`src/rtl/keypad_pkg.sv`:
```
// Shared constants, FSM encoding and key-map helpers for the keypad entry controller.
package keypad_pkg;

    localparam int unsigned ROW_W  = 2;
    localparam int unsigned COL_W  = 2;
    localparam int unsigned CODE_W = 4;

    localparam logic [CODE_W-1:0] KEY_C = 4'd10;
    localparam logic [CODE_W-1:0] KEY_M = 4'd11;

    typedef enum logic [1:0] {
        ST_SCAN     = 2'd0,
        ST_DEBOUNCE = 2'd1,
        ST_PRESSED  = 2'd2
    } kp_state_e;

    // Keypad layout 1 2 3 / 4 5 6 / 7 8 9 / C 0 M.
    function automatic logic [CODE_W-1:0] key_code_of(input logic [ROW_W-1:0] row,
                                                      input logic [COL_W-1:0] col);
        logic [CODE_W-1:0] code;
        if (row == 2'd3) begin
            case (col)
                2'd0:    code = KEY_C;
                2'd1:    code = 4'd0;
                default: code = KEY_M;
            endcase
        end else begin
            code = 4'(row) * 4'd3 + 4'(col) + 4'd1;
        end
        return code;
    endfunction

    // Overlay region index, row-major over the 4x3 grid.
    function automatic logic [3:0] hl_index_of(input logic [ROW_W-1:0] row,
                                               input logic [COL_W-1:0] col);
        return 4'(row) * 4'd3 + 4'(col);
    endfunction

    function automatic logic is_digit(input logic [CODE_W-1:0] code);
        return (code <= 4'd9);
    endfunction

endpackage

```
`src/rtl/keypad_tick_gen.sv`:
```
// Scan-tick prescaler: one-cycle strobe every CLK_DIV pclk cycles.
module keypad_tick_gen #(
    parameter int unsigned CLK_DIV = 50000
) (
    input  logic pclk,
    input  logic rst_n,
    output logic tick
);

    localparam int unsigned CNT_W = $clog2(CLK_DIV);
    localparam logic [CNT_W-1:0] CNT_MAX = CNT_W'(CLK_DIV - 1);

    logic [CNT_W-1:0] cnt;

    // Free-running divider; strobe registered on wrap.
    always_ff @(posedge pclk or negedge rst_n) begin
        if (!rst_n) begin
            cnt  <= '0;
            tick <= 1'b0;
        end else if (cnt == CNT_MAX) begin
            cnt  <= '0;
            tick <= 1'b1;
        end else begin
            cnt  <= cnt + CNT_W'(1);
            tick <= 1'b0;
        end
    end

endmodule

```
`src/rtl/keypad_entry_ctrl.sv`:
```
// 4x3 keypad scanner, debouncer and BCD entry accumulator.
// Optional build macro: KEYPAD_REPEAT_EN enables auto-repeat of held digit keys.
module keypad_entry_ctrl
    import keypad_pkg::*;
#(
    parameter int unsigned CLK_DIV     = 50000,
    parameter int unsigned DEB_TICKS   = 10,
    parameter int unsigned DIGITS      = 3,
    parameter int unsigned REPEAT_DLY  = 500,
    parameter int unsigned REPEAT_RATE = 100
) (
    input  logic                  pclk,
    input  logic                  rst_n,
    output logic [3:0]            row_o,
    input  logic [2:0]            col_i,
    output logic                  key_valid,
    output logic [3:0]            key_code,
    output logic                  hl_en,
    output logic [3:0]            hl_idx,
    output logic [4*DIGITS-1:0]   entry_bcd,
    output logic [3:0]            entry_len,
    output logic                  value_commit,
    output logic [4*DIGITS-1:0]   value_out
);

    localparam int unsigned ENT_W = 4 * DIGITS;
    localparam int unsigned DEB_W = $clog2(DEB_TICKS + 1);
    localparam logic [DEB_W-1:0] DEB_MAX = DEB_W'(DEB_TICKS);
    localparam logic [3:0]       LEN_MAX = 4'(DIGITS);

    // Reject parameter sets the datapath cannot represent.
    if (CLK_DIV < 2 || DEB_TICKS == 0 || DIGITS == 0 || DIGITS > 15 ||
        REPEAT_DLY == 0 || REPEAT_RATE == 0) begin : g_param_err
        $error("keypad_entry_ctrl: invalid parameter set");
    end

    logic            tick;
    logic [2:0]      col_meta;
    logic [2:0]      col_sync;
    kp_state_e       state, state_nxt;
    logic [1:0]      row_ptr, row_ptr_nxt;
    logic [1:0]      cap_col, cap_col_nxt;
    logic [DEB_W-1:0] deb_cnt, deb_cnt_nxt;
    logic            any_low_c;
    logic [1:0]      first_low_c;
    logic            cap_low_c;
    logic [DEB_W-1:0] deb_inc_c;
    logic            deb_done_c;
    logic            accept_c;
    logic            release_c;
    logic            repeat_c;

    keypad_tick_gen #(.CLK_DIV(CLK_DIV)) u_tick (
        .pclk  (pclk),
        .rst_n (rst_n),
        .tick  (tick)
    );

    // Two-flop synchronizer; columns idle high through the pull-ups.
    always_ff @(posedge pclk or negedge rst_n) begin
        if (!rst_n) begin
            col_meta <= 3'b111;
            col_sync <= 3'b111;
        end else begin
            col_meta <= col_i;
            col_sync <= col_meta;
        end
    end

    // Column decode: lowest low column wins, plus the captured column's level.
    always_comb begin
        any_low_c   = (col_sync != 3'b111);
        first_low_c = 2'd2;
        if (!col_sync[0])      first_low_c = 2'd0;
        else if (!col_sync[1]) first_low_c = 2'd1;
        cap_low_c   = !col_sync[cap_col];
        deb_inc_c   = deb_cnt + DEB_W'(1);
        deb_done_c  = (deb_inc_c == DEB_MAX);
    end

    // FSM state register.
    always_ff @(posedge pclk or negedge rst_n) begin
        if (!rst_n) state <= ST_SCAN;
        else        state <= state_nxt;
    end

    // FSM next-state logic.
    always_comb begin
        state_nxt = state;
        unique case (state)
            ST_SCAN: begin
                if (tick && any_low_c)
                    state_nxt = (DEB_TICKS == 1) ? ST_PRESSED : ST_DEBOUNCE;
            end
            ST_DEBOUNCE: begin
                if (tick) begin
                    if (!cap_low_c)      state_nxt = ST_SCAN;
                    else if (deb_done_c) state_nxt = ST_PRESSED;
                end
            end
            ST_PRESSED: begin
                if (tick && !cap_low_c && deb_done_c) state_nxt = ST_SCAN;
            end
            default: state_nxt = ST_SCAN;
        endcase
    end

    // FSM outputs: row/column/counter updates and press/release strobes.
    always_comb begin
        row_ptr_nxt = row_ptr;
        cap_col_nxt = cap_col;
        deb_cnt_nxt = deb_cnt;
        accept_c    = 1'b0;
        release_c   = 1'b0;
        unique case (state)
            ST_SCAN: begin
                if (tick) begin
                    if (any_low_c) begin
                        cap_col_nxt = first_low_c;
                        if (DEB_TICKS == 1) begin
                            accept_c    = 1'b1;
                            deb_cnt_nxt = '0;
                        end else begin
                            deb_cnt_nxt = DEB_W'(1);
                        end
                    end else begin
                        row_ptr_nxt = row_ptr + 2'd1;
                    end
                end
            end
            ST_DEBOUNCE: begin
                if (tick) begin
                    if (!cap_low_c) begin
                        deb_cnt_nxt = '0;
                    end else if (deb_done_c) begin
                        accept_c    = 1'b1;
                        deb_cnt_nxt = '0;
                    end else begin
                        deb_cnt_nxt = deb_inc_c;
                    end
                end
            end
            ST_PRESSED: begin
                if (tick) begin
                    if (cap_low_c) begin
                        deb_cnt_nxt = '0;
                    end else if (deb_done_c) begin
                        release_c   = 1'b1;
                        deb_cnt_nxt = '0;
                        row_ptr_nxt = row_ptr + 2'd1;
                    end else begin
                        deb_cnt_nxt = deb_inc_c;
                    end
                end
            end
            default: begin
                deb_cnt_nxt = '0;
            end
        endcase
    end

    // Scan datapath registers and row drive.
    always_ff @(posedge pclk or negedge rst_n) begin
        if (!rst_n) begin
            row_ptr <= '0;
            cap_col <= '0;
            deb_cnt <= '0;
            row_o   <= 4'b1111;
        end else begin
            row_ptr <= row_ptr_nxt;
            cap_col <= cap_col_nxt;
            deb_cnt <= deb_cnt_nxt;
            row_o   <= ~(4'b0001 << row_ptr_nxt);
        end
    end

`ifdef KEYPAD_REPEAT_EN
    localparam int unsigned RPT_MAX = (REPEAT_DLY > REPEAT_RATE) ? REPEAT_DLY : REPEAT_RATE;
    localparam int unsigned RPT_W   = $clog2(RPT_MAX + 1);

    logic [RPT_W-1:0] rpt_cnt, rpt_cnt_nxt;
    logic [RPT_W-1:0] rpt_lim_c;
    logic             rpt_armed, rpt_armed_nxt;

    // Held-digit repeat: first interval REPEAT_DLY, then REPEAT_RATE.
    always_comb begin
        rpt_cnt_nxt   = rpt_cnt;
        rpt_armed_nxt = rpt_armed;
        repeat_c      = 1'b0;
        rpt_lim_c     = rpt_armed ? RPT_W'(REPEAT_RATE) : RPT_W'(REPEAT_DLY);
        if (accept_c) begin
            rpt_cnt_nxt   = '0;
            rpt_armed_nxt = 1'b0;
        end else if (state == ST_PRESSED && tick && cap_low_c && is_digit(key_code)) begin
            if (rpt_cnt + RPT_W'(1) == rpt_lim_c) begin
                repeat_c      = 1'b1;
                rpt_cnt_nxt   = '0;
                rpt_armed_nxt = 1'b1;
            end else begin
                rpt_cnt_nxt = rpt_cnt + RPT_W'(1);
            end
        end
    end

    // Repeat counter registers.
    always_ff @(posedge pclk or negedge rst_n) begin
        if (!rst_n) begin
            rpt_cnt   <= '0;
            rpt_armed <= 1'b0;
        end else begin
            rpt_cnt   <= rpt_cnt_nxt;
            rpt_armed <= rpt_armed_nxt;
        end
    end
`else
    assign repeat_c = 1'b0;
`endif

    // Key event and overlay highlight registers.
    always_ff @(posedge pclk or negedge rst_n) begin
        if (!rst_n) begin
            key_valid <= 1'b0;
            key_code  <= '0;
            hl_en     <= 1'b0;
            hl_idx    <= '0;
        end else begin
            key_valid <= accept_c | repeat_c;
            if (accept_c) begin
                key_code <= key_code_of(row_ptr, cap_col_nxt);
                hl_idx   <= hl_index_of(row_ptr, cap_col_nxt);
                hl_en    <= 1'b1;
            end else if (release_c) begin
                hl_en    <= 1'b0;
            end
        end
    end

    // BCD entry accumulation and commit, one cycle after each key event.
    always_ff @(posedge pclk or negedge rst_n) begin
        if (!rst_n) begin
            entry_bcd    <= '0;
            entry_len    <= '0;
            value_commit <= 1'b0;
            value_out    <= '0;
        end else begin
            value_commit <= 1'b0;
            if (key_valid) begin
                if (key_code == KEY_C) begin
                    entry_bcd <= '0;
                    entry_len <= '0;
                end else if (key_code == KEY_M) begin
                    if (entry_len != 4'd0) begin
                        value_out    <= entry_bcd;
                        value_commit <= 1'b1;
                        entry_bcd    <= '0;
                        entry_len    <= '0;
                    end
                end else if (entry_len < LEN_MAX) begin
                    entry_bcd <= (entry_bcd << 4) | ENT_W'(key_code);
                    entry_len <= entry_len + 4'd1;
                end
            end
        end
    end

endmodule

```
`config.mk`:
```
export PLATFORM = asap7
export DESIGN_NAME = keypad_entry_ctrl
export DESIGN_NICKNAME = d
export VERILOG_FILES = /design/src/rtl/keypad_pkg.sv /design/src/rtl/keypad_tick_gen.sv /design/src/rtl/keypad_entry_ctrl.sv
export SDC_FILE = /design/constraint.sdc
export NUM_CORES = 1
export LEC_CHECK = 0
export BUFFER_PORTS_ARGS = -buffer_cell BUFx2_ASAP7_75t_R
export CAP_MARGIN = 20
export CORE_AREA = 1 1 15.1 9.7
export CORNER = TC
export CTS_CLUSTER_SIZE = 24
export DETAILED_ROUTE_END_ITERATION = 7
export DIE_AREA = 0 0 16.1 10.7
export HOLD_SLACK_MARGIN = 8.0
export PLACE_DENSITY = 0.8
export SYNTH_ARGS = -nofsm -noshare
export SYNTH_HDL_FRONTEND = slang
export SYNTH_SLANG_ARGS = --single-unit
```
`constraint.sdc`:
```
# times in ps, capacitances in fF
create_clock -name pclk -period 542 [get_ports pclk]
set_clock_uncertainty 15 [all_clocks]
set_input_delay 54.2 -clock pclk [delete_from_list [all_inputs] [get_ports pclk]]
set_output_delay 54.2 -clock pclk [all_outputs]
set_load 1 [all_outputs]
```
`asap7_excerpts/config.mk`:
```
# Excerpt of asap7/config.mk
# The design's config.mk overrides what is set with ?=.
export DONT_USE_CELLS          = *x1p*_ASAP7* *xp*_ASAP7*
export DONT_USE_CELLS          += SDF* ICG*
export IO_PLACER_H             ?= M4
export IO_PLACER_V             ?= M5
export MIN_ROUTING_LAYER       ?= M2
export MIN_CLK_ROUTING_LAYER   ?= M4
export MAX_ROUTING_LAYER       ?= M7
```
`asap7_excerpts/tech.lef`:
```
# Excerpt of asap7/lef/asap7_tech_1x_201209.lef
LAYER M1
  TYPE ROUTING ;
  DIRECTION VERTICAL ;
  PITCH 0.036 ;
  WIDTH 0.018 ;
END M1
LAYER M2
  TYPE ROUTING ;
  DIRECTION HORIZONTAL ;
  WIDTH 0.018 ;
  PITCH 0.045 0.036 ;
END M2
LAYER M3
  TYPE ROUTING ;
  DIRECTION VERTICAL ;
  PITCH 0.036 ;
  WIDTH 0.018 ;
END M3
LAYER M4
  TYPE ROUTING ;
  DIRECTION HORIZONTAL ;
  PITCH 0.048 ;
  WIDTH 0.024 ;
END M4
LAYER M5
  TYPE ROUTING ;
  DIRECTION VERTICAL ;
  PITCH 0.048 ;
  WIDTH 0.024 ;
END M5
LAYER M6
  TYPE ROUTING ;
  DIRECTION HORIZONTAL ;
  PITCH 0.064 ;
  WIDTH 0.032 ;
END M6
LAYER M7
  TYPE ROUTING ;
  DIRECTION VERTICAL ;
  PITCH 0.064 ;
  WIDTH 0.032 ;
  TYPE ROUTING ;
  DIRECTION VERTICAL ;
END M7
# Excerpt of asap7/lef/asap7sc7p5t_28_R_1x_220121a.lef
SITE asap7sc7p5t
  CLASS CORE ;
  SIZE 0.054 BY 0.270 ;
END asap7sc7p5t
```
`asap7_excerpts/setRC.tcl`:
```
# Excerpt of asap7/setRC.tcl
# Resistance in kohm and capacitance in fF, per um of wire. Final timing uses extracted values instead.
set_layer_rc -layer M2 -resistance 4.62311E-02 -capacitance 1.84542E-01
set_layer_rc -layer M3 -resistance 3.63251E-02 -capacitance 1.53955E-01
set_layer_rc -layer M4 -resistance 2.03083E-02 -capacitance 1.89434E-01
set_layer_rc -layer M5 -resistance 1.93005E-02 -capacitance 1.71593E-01
set_layer_rc -layer M6 -resistance 1.18619E-02 -capacitance 1.76146E-01
set_layer_rc -layer M7 -resistance 1.25311E-02 -capacitance 1.47030E-01
set_wire_rc -signal -resistance 3.23151E-02 -capacitance 1.73323E-01
set_wire_rc -clock -resistance 5.13971E-02 -capacitance 1.44549E-01
```
`asap7_excerpts/cells.lib`:
```
/* Parts of the Liberty data used for synthesis and timing (excerpt, values as in the source). It
   holds, for a selection of cell families, the type with the most total area after synthesis of the
   first run. It also covers part of the worst setup path after synthesis of the first run. Delay
   tables are given for some arcs of that path. Where several tables fit an arc's edges, the slowest
   sets its delay; tables that set no delay on this path are left out. Units and nominal conditions,
   the same in each file, are given once. Other cells, attributes and tables are omitted. */
/* asap7/lib/NLDM/asap7sc7p5t_INVBUF_RVT_TT_nldm_220122.lib.gz */
library (asap7sc7p5t_INVBUF_RVT_TT_nldm_211120) {
  delay_model : table_lookup;
  capacitive_load_unit (1,ff);
  leakage_power_unit : "1pW";
  time_unit : "1ps";
  voltage_unit : "1V";
  input_threshold_pct_fall : 50;
  input_threshold_pct_rise : 50;
  nom_temperature : 25;
  nom_voltage : 0.7;
  output_threshold_pct_fall : 50;
  output_threshold_pct_rise : 50;
  slew_lower_threshold_pct_fall : 10;
  slew_lower_threshold_pct_rise : 10;
  slew_upper_threshold_pct_fall : 90;
  slew_upper_threshold_pct_rise : 90;
  operating_conditions (PVT_0P7V_25C) {
    process : 1;
    temperature : 25;
    voltage : 0.7;
  }
  cell (INVx1_ASAP7_75t_R) {
    area : 0.04374;
    leakage_power () {
      value : 51.1588;
    }
    pin (Y) {
      direction : output;
      function : "!A";
    }
    pin (A) {
      direction : input;
      capacitance : 0.619928;
    }
  }
}
/* asap7/lib/NLDM/asap7sc7p5t_OA_RVT_TT_nldm_211120.lib.gz */
library (asap7sc7p5t_OA_RVT_TT_nldm_211120) {
  cell (OA21x2_ASAP7_75t_R) {
    area : 0.10206;
    leakage_power () {
      value : 177.822;
    }
    pin (Y) {
      direction : output;
      function : "(A1 * B) + (A2 * B)";
    }
    pin (A1) {
      direction : input;
      capacitance : 0.554684;
    }
    pin (A2) {
      direction : input;
      capacitance : 0.584891;
    }
    pin (B) {
      direction : input;
      capacitance : 0.572654;
    }
  }
}
/* asap7/lib/NLDM/asap7sc7p5t_SEQ_RVT_TT_nldm_220123.lib */
library (asap7sc7p5t_SEQ_RVT_TT_nldm_220123) {
  cell (DFFASRHQNx1_ASAP7_75t_R) {
    area : 0.37908;
    leakage_power () {
      value : 288.555;
    }
    pin (QN) {
      direction : output;
      function : "IQN";
    }
    pin (CLK) {
      direction : input;
      capacitance : 0.462899;
    }
    pin (D) {
      direction : input;
      capacitance : 0.561679;
    }
    pin (RESETN) {
      direction : input;
      capacitance : 0.73979;
    }
    pin (SETN) {
      direction : input;
      capacitance : 1.07945;
    }
    ff (IQN,IQNN) {
      clear : "!SETN";
      clocked_on : "CLK";
      next_state : "!D";
      preset : "!RESETN";
    }
  }
}
/* asap7/lib/NLDM/asap7sc7p5t_SIMPLE_RVT_TT_nldm_211120.lib.gz */
library (asap7sc7p5t_SIMPLE_RVT_TT_nldm_211120) {
  lu_table_template (delay_template_7x7_x1) {
    variable_1 : input_net_transition;
    variable_2 : total_output_net_capacitance;
  }
  cell (AND2x2_ASAP7_75t_R) {
    area : 0.08748;
    pin (Y) {
      direction : output;
      function : "(A * B)";
      timing () {
        related_pin : "A";
        timing_sense : positive_unate;
        timing_type : combinational;
        cell_rise (delay_template_7x7_x1) {
          index_1 ("5, 10, 20, 40, 80, 160, 320");
          index_2 ("1.44, 2.88, 5.76, 11.52, 23.04, 46.08, 92.16");
          values ( \
            "19.6216, 23.2398, 29.5261, 41.2692, 64.2117, 109.877, 201.055", \
            "20.8447, 24.452, 30.7625, 42.4974, 65.4453, 111.108, 202.296", \
            "23.1758, 26.7769, 33.0713, 44.8158, 67.7661, 113.436, 204.627", \
            "27.0086, 30.6699, 37.0588, 48.8393, 71.7961, 117.465, 208.665", \
            "32.5151, 36.3332, 42.7729, 54.6231, 77.6868, 123.309, 214.527", \
            "39.8193, 43.8073, 50.371, 62.3047, 85.3801, 131.204, 222.435", \
            "48.5292, 52.9211, 59.8554, 71.9447, 95.0165, 140.764, 232.079" \
          );
        }
      }
    }
    pin (A) {
      direction : input;
      capacitance : 0.483326;
    }
    pin (B) {
      direction : input;
      capacitance : 0.526322;
    }
  }
  cell (FAx1_ASAP7_75t_R) {
    area : 0.20412;
    pin (CON) {
      direction : output;
      function : "(!A * !B) + (!A * !CI) + (!B * !CI)";
    }
    pin (SN) {
      direction : output;
      function : "(A * B * !CI) + (A * !B * CI) + (!A * B * CI) + (!A * !B * !CI)";
      timing () {
        related_pin : "CON";
        timing_sense : negative_unate;
        timing_type : combinational_fall;
        when : "(A * B * !CI)";
        cell_fall (delay_template_7x7_x1) {
          index_1 ("5, 10, 20, 40, 80, 160, 320");
          index_2 ("0.72, 1.44, 2.88, 5.76, 11.52, 23.04, 46.08");
          values ( \
            "9.12427, 12.398, 18.7909, 31.5272, 56.9556, 107.771, 209.391", \
            "10.8285, 14.1095, 20.6066, 33.3658, 58.81, 109.612, 211.192", \
            "14.0135, 17.6039, 24.0146, 36.8151, 62.3052, 113.18, 214.715", \
            "18.2866, 23.1746, 31.0126, 44.0089, 69.345, 120.212, 221.661", \
            "23.8213, 30.5483, 41.0534, 57.5739, 83.5708, 133.98, 235.823", \
            "30.8099, 39.9598, 54.6252, 76.8691, 110.184, 161.981, 263.522", \
            "39.1439, 51.6344, 71.6335, 102.424, 148.252, 215.907, 320.89" \
          );
        }
      }
    }
    pin (A) {
      direction : input;
      capacitance : 1.82696;
    }
    pin (B) {
      direction : input;
      capacitance : 1.99671;
    }
    pin (CI) {
      direction : input;
      capacitance : 1.49446;
    }
  }
}
```
# Word level (Yosys, flattened, before mapping)
# Cells that the tools add are included.
[word_totals]
output_inout_bits = 43
wordCells = 111
regBits = 76
[classes]
n_eq_ne = 17
order_cmp = 2
mul = 1
n_shift = 1
n_reduce_logical = 12
bitwise = 3
add_sub_neg = 6
muxes = 52
[ops]
columns = ["op", "n"]
rows = [
  ["two-way mux 12 bit", 4],
  ["two-way mux 4 bit", 12],
  ["two-way mux 2 bit", 15],
  ["adder 16 x 1 -> 16 bit (second input constant)", 1],
  ["equality test 16 bit (second input constant)", 1],
  ["two-way mux 16 bit", 1],
  ["two-way mux 1 bit", 15],
  ["adder 4 x 1 -> 4 bit (second input constant)", 3],
  ["equality test 4 bit (second input constant)", 3],
  ["bitwise OR 12 x 4 -> 12 bit", 1],
  ["case mux 4 bit (3 select lines)", 1],
  ["AND reduction 4 bit", 3],
  ["case mux 4 bit (2 select lines)", 1],
  ["!= test 2 x 1 -> 1 bit (second input constant)", 3],
  ["!= test 2 bit (second input constant)", 3],
  ["!= test 3 bit (second input constant)", 2],
  ["case mux 2 bit (3 select lines)", 1],
  ["adder 4 x 2 -> 4 bit", 1],
  ["equality test 2 x 1 -> 1 bit (second input constant)", 2],
  ["equality test 2 bit (second input constant)", 2],
  ["logical NOT 2 bit", 2],
  ["less-than comparator 4 x 2 -> 1 bit (second input constant)", 1],
  ["multiplier 2 x 2 -> 4 bit (second input constant)", 1],
  ["NOT 4 bit", 1],
  ["12 further kinds", 14],
]

# Depth between registers and ports, before layout
# Gate-level depths: netlist of the first run.
[logic_depth]
ltp_word = 8
depth_mapped = 9
mapped_depth_nobuf = 8

# By module
# A second synthesis of the first run with hierarchy kept.
[hier_totals]
hier_cells = 360
area_unflattened_um2 = 54.267
[modules_own_cells]
columns = ["mod", "cells_per_inst", "instances", "area_each_um2"]
rows = [
  ["keypad_entry_ctrl", 289, 1, 42.457],
  ["keypad_tick_gen", 71, 1, 11.810],
]

# Least setup slack after synthesis of the first run
# OpenSTA, ideal clock, no wires.
[synth_timing]
kind = "register to register"
from = "reg u_tick.tick"
to = "reg hl_idx[1]"
arrival_ps = 320.4
setup_ps = 8.4
setup_slack_ps = 198.2
path_buffers = 1
path_stages_with_launch = 10
cell_sequence = "DFFASRHQNx1 BUFx2 INVx1 AO31x2 AND2x2 INVx1 FAx1 INVx1 XNOR2x2 OA21x2"
[synth_via]
elab_chain_len = 3
word_cells_on_any_way = 5
classes_between = "add/sub (1); mux (4)"
[synth_lines]
columns = ["item", "line", "source"]
rows = [
  ["from (decl)", "keypad_tick_gen.sv:7", "output logic tick"],
  ["from (signal assigned)", "keypad_tick_gen.sv:19", "tick <= 1'b0;"],
  ["from (signal assigned)", "keypad_tick_gen.sv:22", "tick <= 1'b1;"],
  ["from (signal assigned)", "keypad_tick_gen.sv:25", "tick <= 1'b0;"],
  ["two-way mux 2 bit", "keypad_entry_ctrl.sv:117", "if (tick) begin"],
  ["two-way mux 2 bit", "keypad_entry_ctrl.sv:115", "unique case (state)"],
  ["net cap_col_nxt[1]", "keypad_entry_ctrl.sv:42", "logic [1:0] cap_col, cap_col_nxt;"],
  ["adder 4 x 2 -> 4 bit", "keypad_pkg.sv:36", "return 4'(row) * 4'd3 + 4'(col);"],
  ["to (signal assigned)", "keypad_entry_ctrl.sv:230", "hl_idx <= hl_index_of(row_ptr, cap_col_nxt);"],
  ["to (decl)", "keypad_entry_ctrl.sv:19", "output logic [3:0] hl_idx,"],
]
# The timed path passes the listed nets, and every way through them passes these cells.
# A chain may end at the register's enable or synchronous reset.

# Final worst setup path of the first run
[layout_timing]
from = "reg state[0]"
to = "reg key_code[2]"
[layout_via]
elab_chain_len = 5
word_cells_on_any_way = 7
classes_between = "add/sub (2); eq/ne (1); mux (3); reduce/logical (1)"
[layout_lines]
columns = ["item", "line", "source"]
rows = [
  ["from (decl)", "keypad_entry_ctrl.sv:40", "kp_state_e state, state_nxt;"],
  ["from (signal assigned)", "keypad_entry_ctrl.sv:84", "else state <= state_nxt;"],
  ["logical NOT 2 bit", "keypad_entry_ctrl.sv:115", ""],
  ["two-way mux 2 bit", "keypad_entry_ctrl.sv:115", ""],
  ["net cap_col_nxt[1]", "keypad_entry_ctrl.sv:42", ""],
  ["adder 4 x 2 -> 4 bit", "keypad_pkg.sv:28", "code = 4'(row) * 4'd3 + 4'(col) + 4'd1;"],
  ["adder 4 x 1 -> 4 bit", "keypad_pkg.sv:28", ""],
  ["two-way mux 4 bit", "keypad_pkg.sv:21", "if (row == 2'd3) begin"],
  ["to (signal assigned)", "keypad_entry_ctrl.sv:229", "key_code <= key_code_of(row_ptr, cap_col_nxt);"],
  ["to (decl)", "keypad_entry_ctrl.sv:17", "output logic [3:0] key_code,"],
]
# The timed path passes the listed nets, and every way through them passes these cells.

# The excerpt's cells in the synthesized netlist of the first run
[synth_cell_usage]
columns = ["lib_cell", "n", "area_um2"]
rows = [
  ["DFFASRHQNx1", 76, 28.810],
  ["INVx1", 70, 3.062],
  ["OA21x2", 26, 2.654],
  ["AND2x2", 17, 1.487],
  ["FAx1", 1, 0.204],
  ["other types (29)", 184, 20.048],
  ["total", 374, 56.264],
]

# Cell delays on the worst setup path before layout of the first run
# OpenSTA, ideal clock, no wires.
[synth_path_start]
kind = "register to register"
launch_clock_arrival_ps = 0.0
[synth_path_arcs]
columns = ["lib_cell", "pins", "edges", "input_slew_ps", "fanout", "load_cap_fF", "arc_delay_ps", "t_out_ps"]
rows = [
  ["DFFASRHQNx1", "CLK->QN", "rise->fall", 0.0, 1, 0.53, 49.1, 49.1],
  ["BUFx2", "A->Y", "fall->fall", 19.5, 9, 5.70, 31.7, 80.8],
  ["INVx1", "A->Y", "fall->rise", 23.6, 7, 4.63, 29.3, 110.2],
  ["AO31x2", "A2->Y", "rise->rise", 44.3, 3, 1.55, 29.4, 139.6],
  ["AND2x2", "A->Y", "rise->rise", 14.5, 3, 2.05, 23.4, 163.0],
  ["INVx1", "A->Y", "rise->fall", 14.5, 1, 1.49, 11.8, 174.8],
  ["FAx1", "CI->CON", "fall->rise", 13.5, 2, 1.43, 26.9, 201.7],
  ["FAx1", "CON->SN", "rise->fall", 47.8, 2, 1.19, 22.8, 224.5],
  ["INVx1", "A->Y", "fall->rise", 36.5, 5, 4.03, 31.6, 256.1],
  ["XNOR2x2", "A->Y", "rise->fall", 42.1, 1, 0.58, 41.4, 297.5],
  ["OA21x2", "A2->Y", "fall->fall", 9.4, 1, 0.56, 22.8, 320.4],
]
[synth_capture]
arrival_ps = 320.4
t_required_ps = 518.6
setup_slack_ps = 198.2

==> results by group, run 1 <==
STA
  – Measured slew at the worst slew-check pin: 203 ps
  – Maximum frequency from static timing analysis: 2400 MHz
  – Max_slew headroom: 36.5%
  – Max-slew violation total from the final report: 0
  – Final hold violation count: 0
  – Fin crit share: 76.8%
  – Post-layout min period: 416 ps
  – Post-Route Setup TNS: 0 ps
  – Worst setup slack after layout: 126 ps
  – Number of setup violations in the final report: 0
  – Setup repair after global routing missed its margin: false

Die
  – Core Footprint: 118 µm²
  – Num rows: 31
  – Area enclosed by the die boundary: 172 µm²
  – Initial cell density of the core: 47.9%
  – I/O pin count: 48
  – Chip width: 16.1 µm
  – Height of the die: 10.7 µm

Final layout
  – Fraction of final layout cells with drive strength greater than 1: 29.2%
  – Area growth syn-to-layout: 18.5%
  – Commonest cells after routing, fill and taps aside: DFFASRHQNx1_ASAP7_75t_R (76), TIEHIx1_ASAP7_75t_R (76), INVx1_ASAP7_75t_R (70)
  – Number of standard cells in the final layout excluding fillers: 573
  – Number of nets in the layout: 512
  – Diode insertion count for antenna repair: 0
  – Layout Cell Area excl Fill: 66.6 µm²

Routing
  – WL/cell: 1.72 µm
  – DRC violation count after routing: 0
  – Residual antenna-violating net count after detailed routing: 0
  – Overall routed net length: 985 µm
  – Starting DRC count in detailed routing: 105
  – Number of iterations in the first detailed-routing pass: 4
  – Post-detailed-route via-to-cell ratio: 6.72
  – Vias: 3848

CTS
  – Clock Root Buffer: BUFx4_ASAP7_75t_R
  – Latest clock arrival within the worst-skew pair: 63 ps
  – Post-cts hold buffer count: 10
  – Sinks on Clock Net: 76
  – Buffers inserted during post-CTS setup optimization: 0
  – Count of H-tree levels built during CTS: 3
  – CTS tree: built
  – Clk slew on worst S/H paths: 26 ps
  – CTS-repair resized insts: 0
  – Inserted Clock Buffers: 9
  – Max Buffers Root-to-Sink: 2

Worst setup path
  – FF-to-FF Start: state[0]
  – Highest net fanout along the worst path: 14
  – Number of cell instances on the worst register-to-register path: 8
  – Classification of the worst setup path: reg2reg
  – Data required time of the worst path: 584 ps
  – Critical path startpoint category: register
  – Endpoint of the worst register-to-register path: key_code[2]
  – Data arrival, critical path: 458 ps
  – Setup crit end kind: register
  – R2R Setup Slk: 126 ps

Yosys
  – Fraction of synthesis flops using an asynchronous set or reset pin: 100%
  – FF+latch count, synth: 76
  – Commonest register cell after synthesis: DFFASRHQNx1_ASAP7_75t_R
  – Yosys warning total: 1
  – Mapped Cells: 374
  – Number of distinct library cells after synthesis: 34
  – Synthesized area divided by synthesized cell count: 0.150 µm²
  – Sequential share of the synthesized area: 51.2%
  – Total standard cell area after synthesis: 56.3 µm²

Hold path
  – Path category of the worst min-delay check: in2async

Placement
  – Post-Place Cell Area: 64.1 µm²
  – Routability congestion estimate from global placement: 0.559
  – Post-detail-place hpwl: 736 µm
  – Place WS: 139 ps
  – Number of buffers inserted by port buffering: 47
  – Number of placed instances with taps included: 547

Global route
  – M4 usage in global routing: 2.13%
  – M2 GRT Util: 18.3%
  – GRT Total Usage: 7.17%
  – GR Layer Usage M3: 13.2%
  – Via count of the first global-routing pass: 3390
  – Maximum number of pins on one net before global-route repair: 33
  – Global route hottest layer: M2
  – Wire length of the first global-routing pass: 1.62 mm
  – Sum of overflow across all layers after global routing: 0

Power
  – VDD IR max: 1460 µV
  – LEAKAGE: 52.0 nW
  – P per Cell Area: 3350 nW/µm²
  – Design Power: 0.224 mW

Run status
  – Outcome: completed

Job
  – Number of maximum-capacitance violations: 0
-- stage by stage --
| step | hold WS [ps] | util, % |
|---|---|---|
| floorplan | 12.5 | - |
| global placement | 32.4 | 54.5 |
| detailed placement | 32.7 | 54.5 |
| CTS | 15.1 | 56.7 |
| global route | 15.3 | 56.7 |
| finish | 12.1 | 56.7 |
-- cell type report --
| class | instances | area (µm²) |
|---|---|---|
| Tap cell | 62 | 1.81 |
| Multi-Input combinational cell | 214 | 23.4 |
| Clock inverter | 4 | 0.350 |
| Fill cell | 591 | 50.9 |
| Inverter | 70 | 3.06 |
| Timing Repair Buffer | 59 | 4.39 |
| Tie cell | 76 | 3.32 |
| Clock buffer | 12 | 1.50 |
| Sequential cell | 76 | 28.8 |
-- kinds of logic (layout without fill, tap and decap cells) --
| group | Yosys count | count (layout) | synth area share [%] |
|---|---|---|---|
| buffers and inverters | 83 | 145 | 7.13 |
| xor gates and xnor gates | 11 | 11 | 3.14 |
| AOI/OAI and AO/OA | 87 | 87 | 19.3 |
| adders and majority gates | 2 | 2 | 0.596 |
| other | 1 | 76 | 0.0777 |
| and+or+nand+nor | 114 | 114 | 18.6 |
| DFF | 76 | 76 | 51.2 |
-- registers in the layout, summed over array words and instances, names as in the netlist, 3 cells and up --
register / count
u_tick.cnt: 16
entry_bcd: 12
value_out: 12
deb_cnt: 4
entry_len: 4
hl_idx: 4
key_code: 4
row_o: 4
col_meta: 3
col_sync: 3
-- synthesized netlist by cell type, types with 5 or more instances --
| cell type | instances | share of area (%) |
|---|---|---|
| BUFx2_ASAP7_75t_R | 13 | 1.7 |
| NOR2x1_ASAP7_75t_R | 8 | 1.2 |
| OR4x1_ASAP7_75t_R | 7 | 1.3 |
| AO21x1_ASAP7_75t_R | 14 | 2.2 |
| XNOR2x2_ASAP7_75t_R | 7 | 2.0 |
| DFFASRHQNx1_ASAP7_75t_R | 76 | 51 |
| OA21x2_ASAP7_75t_R | 26 | 4.7 |
| AND3x1_ASAP7_75t_R | 17 | 2.6 |
| OR5x1_ASAP7_75t_R | 5 | 1.0 |
| AND2x2_ASAP7_75t_R | 17 | 2.6 |
| OR3x1_ASAP7_75t_R | 26 | 4.0 |
| INVx1_ASAP7_75t_R | 70 | 5.4 |
| OAI21x1_ASAP7_75t_R | 16 | 3.3 |
| AOI211x1_ASAP7_75t_R | 6 | 1.9 |
| NAND2x1_ASAP7_75t_R | 24 | 3.7 |
-- where the power goes --
part / total, mW / internal, mW / switching [mW]
Combinational: 0.0108 / 0.00233 / 0.00847
Sequential: 0.0974 / 0.0966 / 0.000782
Clock: 0.115 / 0.0550 / 0.0603
Total: 0.224 / 0.154 / 0.0695
-- metal layers --
layer  vias to the layer above  wire length (µm)
M4                          32               100
M6                           0                 0
M5                           0                20
M1                        1431                 -
M3                         248               454
M7                           -                 0
M2                        2137               410
-- worst max-delay path by stage --
stage	startpoint	end	slack, ps	cells past startpoint
2_1_floorplan	u_tick.tick	hl_idx[1]	198	9
3_3_place_gp	state[0]	key_code[2]	151	8
3_5_place_dp	state[0]	key_code[2]	139	8
4_1_cts	state[0]	key_code[2]	130	8
5_1_grt	state[0]	key_code[2]	115	8
6_report	state[0]	key_code[2]	126	8
-- critical path, cell delays in order (launching register included) --
cell and delay [ps]:
DFFASRHQNx1_ASAP7_75t_R 107, NAND2x1_ASAP7_75t_R 37, OR3x1_ASAP7_75t_R 42, AND2x2_ASAP7_75t_R 26
INVx1_ASAP7_75t_R 14, FAx1_ASAP7_75t_R 56, INVx1_ASAP7_75t_R 38, OR4x1_ASAP7_75t_R 42
AO32x1_ASAP7_75t_R 29
No activity file was read; power rests on OpenSTA's default activity.
==> run 2, diff against run 1 <==
ABC_AREA = 1   (was default)
CORE_AREA = 1 1 15.3 9.8   (was 1 1 15.1 9.7)
DIE_AREA = 0 0 16.3 10.8   (was 0 0 16.1 10.7)
PLACE_DENSITY = 0.79   (was 0.8)
clock period = 430 ps   (was 542 ps; I/O delays follow)
==> results by group, run 2 <==
Run status
  – Outcome: completed

Power
  – VDD IR max: 1590 µV (+8.7%)
  – P per Cell Area: 4030 nW/µm² (+20%)
  – LEAKAGE: 52.5 nW (+0.99%)

Final layout
  – Registers with the highest flip-flop counts: u_tick.cnt x16, entry_bcd x12, value_out x12
  – Number of nets in the layout: 546 (+6.6%)
  – Fraction of final layout cells with drive strength greater than 1: 24.6% (-4.5 points)
  – Area growth syn-to-layout: 18.6%
  – Max FFs per register: 16 (unchanged)
  – Fill cell instance count of the final layout: 632 (+6.9%)
  – Commonest cells after routing, fill and taps aside: INVx1_ASAP7_75t_R (87), DFFASRHQNx1_ASAP7_75t_R (76), TIEHIx1_ASAP7_75t_R (76)
  – Diode insertion count for antenna repair: 0 (unchanged)
  – Most frequent standard cell in the layout excluding fill and tap cells: INVx1_ASAP7_75t_R
  – Top register by number of flip-flops: u_tick.cnt
  – Number of standard cells in the final layout excluding fillers: 608 (+6.1%)

Global route
  – Via count of the first global-routing pass: 3411 (+0.62%)
  – Maximum number of pins on one net before global-route repair: 29 (-12%)
  – Sum of overflow across all layers after global routing: 0 (unchanged)
  – GRT Total Usage: 6.90% (-0.27 points)
  – Wire length of the first global-routing pass: 1.56 mm (-3.6%)

Die
  – Chip width: 16.3 µm (+1.2%)
  – Area enclosed by the die boundary: 176 µm² (+2.2%)
  – Num rows: 32 (+3.2%)
  – Initial cell density of the core: 46.6% (-1.3 points)
  – I/O pin count: 48 (unchanged)
  – Height of the die: 10.8 µm (+0.93%)
  – Core Footprint: 123 µm² (+4.8%)

Yosys
  – Total standard cell area after synthesis: 57.3 µm² (+1.9%)
  – Sequential share of the synthesized area: 50.2% (-0.96 points)
  – FF+latch count, synth: 76 (unchanged)
  – Mapped Cells: 399 (+6.7%)
  – Commonest register cell after synthesis: DFFASRHQNx1_ASAP7_75t_R
  – Largest area contributor in the synthesized netlist: DFFASRHQNx1_ASAP7_75t_R
  – Area contributors post-synth: DFFASRHQNx1_ASAP7_75t_R (50%), INVx1_ASAP7_75t_R (6.6%), NOR2x1_ASAP7_75t_R (5.3%)
  – Dominant cell by count in the synthesized netlist: INVx1_ASAP7_75t_R
  – Synthesized area divided by synthesized cell count: 0.144 µm² (-4.5%)
  – Commonest cells in the netlist: INVx1_ASAP7_75t_R (87), DFFASRHQNx1_ASAP7_75t_R (76), NOR2x1_ASAP7_75t_R (35)
  – Number of distinct library cells after synthesis: 37 (+8.8%)
  – Yosys warning total: 1 (unchanged)
  – Share of the synthesized area in the top cell type: 50.2% (-0.96 points)
  – Fraction of synthesis flops using an asynchronous set or reset pin: 100% (unchanged)

Routing
  – Overall routed net length: 930 µm (-5.6%)
  – Starting DRC count in detailed routing: 78 (-26%)
  – DRC violation count after routing: 0 (unchanged)
  – Vias: 3682 (-4.3%)
  – DR WL M4: 93 µm (-7.0%)
  – Wire length on M2: 388 µm (-5.4%)
  – WL/cell: 1.53 µm (-11%)
  – Post-detailed-route via-to-cell ratio: 6.06 (-9.8%)
  – Residual antenna-violating net count after detailed routing: 0 (unchanged)
  – Number of iterations in the first detailed-routing pass: 3 (-1)
  – M3 layer wire length in the routed design: 420 µm (-7.5%)

Worst setup path
  – Highest net fanout along the worst path: 8 (-6)
  – Slowest cell on the critical path: DFFASRHQNx1_ASAP7_75t_R
  – Critical Path Max Stage Delay: 82 ps (-25 ps)
  – Data arrival, critical path: 417 ps (-41 ps)
  – Data required time of the worst path: 461 ps (-123 ps)
  – CP cell instances: NAND2x2 -> NOR2x2 -> AO21x1 -> OAI21x1 -> FAx1 -> INVx1 -> OAI21x1 -> OAI21x1 -> OAI21x1
  – Critical path startpoint category: register
  – Setup crit end kind: register
  – Number of buffers and inverters on the critical path: 1 (-1)
  – Classification of the worst setup path: reg2reg
  – Most used cell along the critical path: OAI21x1_ASAP7_75t_R
  – Category of cells accounting for the largest share of critical-path delay: compound AO/OA/AOI/OAI gates

CTS
  – Post-cts hold buffer count: 13 (+3)
  – Count of H-tree levels built during CTS: 3 (unchanged)
  – Sinks on Clock Net: 76 (unchanged)
  – Max Buffers Root-to-Sink: 2 (unchanged)
  – Inserted Clock Buffers: 9 (unchanged)
  – Latest clock arrival within the worst-skew pair: 64 ps (about the same)
  – Clock Root Buffer: BUFx4_ASAP7_75t_R
  – Buffers inserted during post-CTS setup optimization: 0 (unchanged)
  – Clk slew on worst S/H paths: 25 ps (about the same)
  – CTS tree: built
  – CTS-repair resized insts: 0 (unchanged)

Placement
  – Place WS: 46.7 ps (-92.6 ps)
  – Routability congestion estimate from global placement: 0.536 (-4.0%)
  – Number of placed instances with taps included: 580 (+6.0%)
  – Post-detail-place hpwl: 716 µm (-2.8%)
  – Number of buffers inserted by port buffering: 47 (unchanged)

STA
  – Maximum frequency from static timing analysis: 2590 MHz (+8.0%)
  – Setup repair after global routing missed its margin: false
  – Number of setup violations in the final report: 0 (unchanged)
  – Post-Route Setup TNS: 0 ps (unchanged)
  – Fin crit share: 89.6% (+13 points)
  – Final hold violation count: 0 (unchanged)
  – Worst setup slack after layout: 44.6 ps (-81.3 ps)
  – Max_slew headroom: 63.5% (+27 points)
  – Measured slew at the worst slew-check pin: 117 ps (-86.3 ps)
  – Post-layout min period: 385 ps (-30.7 ps)
  – Max-slew violation total from the final report: 0 (unchanged)

Hold path
  – Path category of the worst min-delay check: in2reg

Job
  – Number of maximum-capacitance violations: 0 (unchanged)
-- run 2: cell count changes in the layout (fill, tap and decap cells not counted), moves of 6 or more --
cell and delta:
AND3x1_ASAP7_75t_R -7, AO21x1_ASAP7_75t_R +15, AOI21x1_ASAP7_75t_R +12, INVx1_ASAP7_75t_R +17, NAND2x1_ASAP7_75t_R +10, NAND3x1_ASAP7_75t_R +6
NOR2x1_ASAP7_75t_R +27, OA21x2_ASAP7_75t_R -17, OAI21x1_ASAP7_75t_R +6, OR3x1_ASAP7_75t_R -24, XNOR2x2_ASAP7_75t_R -7, XOR2x2_ASAP7_75t_R +6
-- run 2: where the power goes --
group          total (mW)  internal [mW]  switching, mW
Sequential          0.122          0.122       0.000679
Combinational      0.0139        0.00294         0.0109
Clock               0.138         0.0622         0.0757
-- run 2: cell type report --
type	instances	area [µm²]	share of cell area, %
timing repair buffer	63	4.69	6.90
inverter	92	4.17	6.13
clock buffer	11	1.33	1.95
multi-input combinational	222	23.4	34.5
tap	64	1.87	2.74
clock inverter	4	0.379	0.557
tie	76	3.32	4.89
sequential	76	28.8	42.4
-- run 2: final timing paths --
check                       startpoint     endpoint  slack (ps)  cells after the start
max reg2reg                   state[1]  key_code[2]          45                      9
max                           state[1]  key_code[2]          45                      9
min reg2reg                col_meta[0]  col_sync[0]          32                      1
max in group asynchronous        rst_n    hl_idx[2]         298                      5
min                           col_i[0]  col_meta[0]          14                      4
min in group asynchronous        rst_n     row_o[1]          15                      4
-- run 2: through the flow --
stage | power (mW) | hold slack (ps) | area [µm²] | utilization (%)
CTS | 0.276 | 11.4 | 68.0 | 55.2
global route | 0.283 | 8.45 | 68.0 | 55.2
floorplan | 0.132 | 1.33 | 60.6 | -
detailed placement | 0.138 | 32.4 | 65.3 | 53.1
finish | 0.274 | 13.6 | 68.0 | 55.2
global placement | 0.138 | 31.8 | 65.3 | 53.1
-- run 2: cells by family (layout without fill, tap and decap cells) --
logic type | Yosys count | count (layout) | synth area share, %
and+or+nand+nor | 130 | 130 | 22.5
AOI/OAI and AO/OA | 81 | 81 | 15.2
DFF | 76 | 76 | 50.2
adders and majority gates | 1 | 1 | 0.356
xor gates and xnor gates | 10 | 10 | 2.80
buffers and inverters | 100 | 170 | 8.82
other | 1 | 76 | 0.0763
-- run 2: layer usage --
layer,global-route usage [%],vias up,part of all wire (%)
M7,0,-,0
M6,0,0,0
M5,2.07,0,3.0
M4,2.60,28,10
M3,12.7,177,45
M2,16.6,2044,42
M1,-,1433,-
-- run 2: tightest hold or removal path: stages --
cell               delay [ps]
BUFx2_ASAP7_75t_R          15
BUFx2_ASAP7_75t_R          17
BUFx2_ASAP7_75t_R          17
BUFx2_ASAP7_75t_R          17
==> run 3, diff against run 2 <==
--- a/config.mk
+++ b/config.mk
@@ -17,2 +17,3 @@
 export PLACE_DENSITY = 0.79
+export SETUP_SLACK_MARGIN = 40.0
 export SYNTH_ARGS = -nofsm -noshare
==> constraint.sdc (replaced) <==
# times in ps, capacitances in fF
create_clock -name pclk -period 430 [get_ports pclk]
set_clock_uncertainty 15 [all_clocks]
set_input_delay 64.5 -clock pclk [delete_from_list [all_inputs] [get_ports pclk]]
set_output_delay 64.5 -clock pclk [all_outputs]
set_load 1 [all_outputs]
==> results by group, run 3 (synthesis results as in run 2) <==
Routing
  – Residual antenna-violating net count after detailed routing: 0 (unchanged)
  – Overall routed net length: 930 µm (unchanged)
  – Starting DRC count in detailed routing: 52 (-33%)
  – Vias: 3708 (+0.71%)
  – Number of iterations in the first detailed-routing pass: 2 (-1)
  – DRC violation count after routing: 0 (unchanged)
  – Post-detailed-route via-to-cell ratio: 6.15 (+1.5%)
  – WL/cell: 1.54 µm (+0.83%)

Placement
  – Routability congestion estimate from global placement: 0.553 (+3.1%)
  – Post-detail-place hpwl: 712 µm (-0.57%)
  – Number of buffers inserted by port buffering: 47 (unchanged)

Final layout
  – Number of nets in the layout: 540 (-1.1%)
  – Registers with the highest flip-flop counts: u_tick.cnt x16, entry_bcd x12, value_out x12
  – Most frequent standard cell in the layout excluding fill and tap cells: INVx1_ASAP7_75t_R
  – Area growth syn-to-layout: 18.9%
  – Commonest cells after routing, fill and taps aside: INVx1_ASAP7_75t_R (87), DFFASRHQNx1_ASAP7_75t_R (76), TIEHIx1_ASAP7_75t_R (76)
  – Diode insertion count for antenna repair: 0 (unchanged)
  – Layout Utilization: 55.4% (+0.17 points)
  – Fraction of final layout cells with drive strength greater than 1: 23.9% (-0.70 points)
  – Top register by number of flip-flops: u_tick.cnt
  – Max FFs per register: 16 (unchanged)

STA
  – Final hold violation count: 0 (unchanged)
  – Post-Route Setup TNS: 0 ps (unchanged)
  – Max_slew headroom: 31.1% (-32 points)
  – Measured slew at the worst slew-check pin: 221 ps (+104 ps)
  – Number of setup violations in the final report: 0 (unchanged)
  – Post-layout min period: 377 ps (-8.39 ps)
  – Max-slew violation total from the final report: 0 (unchanged)
  – Fin crit share: 87.7% (-2.0 points)
  – Maximum frequency from static timing analysis: 2650 MHz (+2.2%)
  – Setup repair after global routing missed its margin: false

CTS
  – Clk slew on worst S/H paths: 27 ps (+2 ps)
  – Count of H-tree levels built during CTS: 3 (unchanged)
  – CTS tree: built
  – CTS-repair resized insts: 0 (unchanged)
  – Clock Root Buffer: BUFx4_ASAP7_75t_R
  – Max Buffers Root-to-Sink: 2 (unchanged)
  – Sinks on Clock Net: 76 (unchanged)
  – Inserted Clock Buffers: 9 (unchanged)
  – Latest clock arrival within the worst-skew pair: 65 ps (about the same)

Worst setup path
  – Setup crit end kind: register
  – Data arrival, critical path: 410 ps (-6 ps)
  – Highest net fanout along the worst path: 8 (unchanged)
  – Data required time of the worst path: 463 ps (+2 ps)
  – Critical path startpoint category: register
  – Classification of the worst setup path: reg2reg
  – Critical path startpoint: state[1]
  – FF-to-FF Start: state[1]

Global route
  – GRT Total Usage: 6.81% (-0.082 points)
  – Maximum number of pins on one net before global-route repair: 45 (+55%)
  – Sum of overflow across all layers after global routing: 0 (unchanged)
  – Wire length of the first global-routing pass: 1.54 mm (-1.5%)
  – Via count of the first global-routing pass: 3371 (-1.2%)

Hold path
  – Worst Hold Launch: col_i[0]
  – Path category of the worst min-delay check: in2reg

Power
  – Design Power: 0.276 mW (+0.76%)
  – VDD IR max: 1490 µV (-6.1%)
  – LEAKAGE: 52.2 nW (-0.64%)
  – P per Cell Area: 4050 nW/µm² (+0.46%)

Die
  – Chip width: 16.3 µm (unchanged)
  – Area enclosed by the die boundary: 176 µm² (unchanged)
  – Num rows: 32 (unchanged)
  – Initial cell density of the core: 46.6% (unchanged)
  – Core Footprint: 123 µm² (unchanged)
  – Height of the die: 10.8 µm (unchanged)
  – I/O pin count: 48 (unchanged)

Job
  – Number of maximum-capacitance violations: 0 (unchanged)

Run status
  – Outcome: completed
[run 3: cell count changes in the layout (fill, tap and decap cells not counted), sizes merged]
cell and change:
CKINVDC +3, BUF -7, INV -1
[run 3: worst max-delay path: stages, from the launching register on]
cell and delay, ps:
DFFASRHQNx1_ASAP7_75t_R 83, NAND2x2_ASAP7_75t_R 39, NOR2x2_ASAP7_75t_R 26, AO21x1_ASAP7_75t_R 29
OAI21x1_ASAP7_75t_R 18, FAx1_ASAP7_75t_R 62, BUFx3_ASAP7_75t_R 33, XOR2x2_ASAP7_75t_R 34
AO21x1_ASAP7_75t_R 18
[run 3: layout make-up]
class | count | area [µm²]
well taps | 64 | 1.87
clock inverters | 6 | 1.27
clock buffers | 10 | 1.12
multi-input cells | 222 | 23.4
tie cells | 76 | 3.32
fillers | 599 | 55.0
repair buffers | 57 | 4.21
flip-flops and latches | 76 | 28.8
inverters | 92 | 4.17
[run 3: worst paths after layout]
kind / to / slack [ps] / cells past startpoint
worst max-delay path: hl_idx[1] / 53 / 8
worst min-delay path: col_meta[0] / 17 / 3
worst max register to register: hl_idx[1] / 53 / 8
worst min register to register: col_sync[0] / 31 / 1
max in group asynchronous: entry_bcd[1] / 254 / 2
min in group asynchronous: deb_cnt[2] / 23 / 1
[run 3: report_power, final]
part	internal, mW	switching, mW
Combinational	0.00201	0.0105
Sequential	0.122	0.000688
Clock	0.0568	0.0846
[run 3: stage by stage]
stage          worst slack [ps]  hold slack [ps]  cells  area, µm²
6_report                   53.0             16.9    603       68.2
5_1_grt                    40.5             12.9    603       68.2
4_1_cts                    52.7             15.0    602       68.1
3_5_place_dp               56.9             32.4    580       65.3
3_3_place_gp               62.8             32.0    580       65.3
2_1_floorplan              21.3             22.8    474       60.6
[run 3: metal layers]
| metal | share of wire (%) | wire length, µm | vias up | track usage (%) |
|---|---|---|---|---|
| M2 | 41 | 382 | 2059 | 16.4 |
| M7 | 0 | 0 | - | 0 |
| M4 | 11 | 100 | 26 | 2.58 |
| M6 | 0 | 0 | 0 | 0 |
| M1 | - | - | 1422 | - |
| M5 | 2.5 | 23 | 2 | 1.93 |
| M3 | 45 | 423 | 199 | 12.6 |
[run 3: repair_timing]
| item | CTS | global route |
|---|---|---|
| setup buffers | 0 | 1 |
| hold buffers | 6 | 0 |
| setup endpoints to repair | 0 | 2 |
| hold endpoints to repair | 3 | 0 |
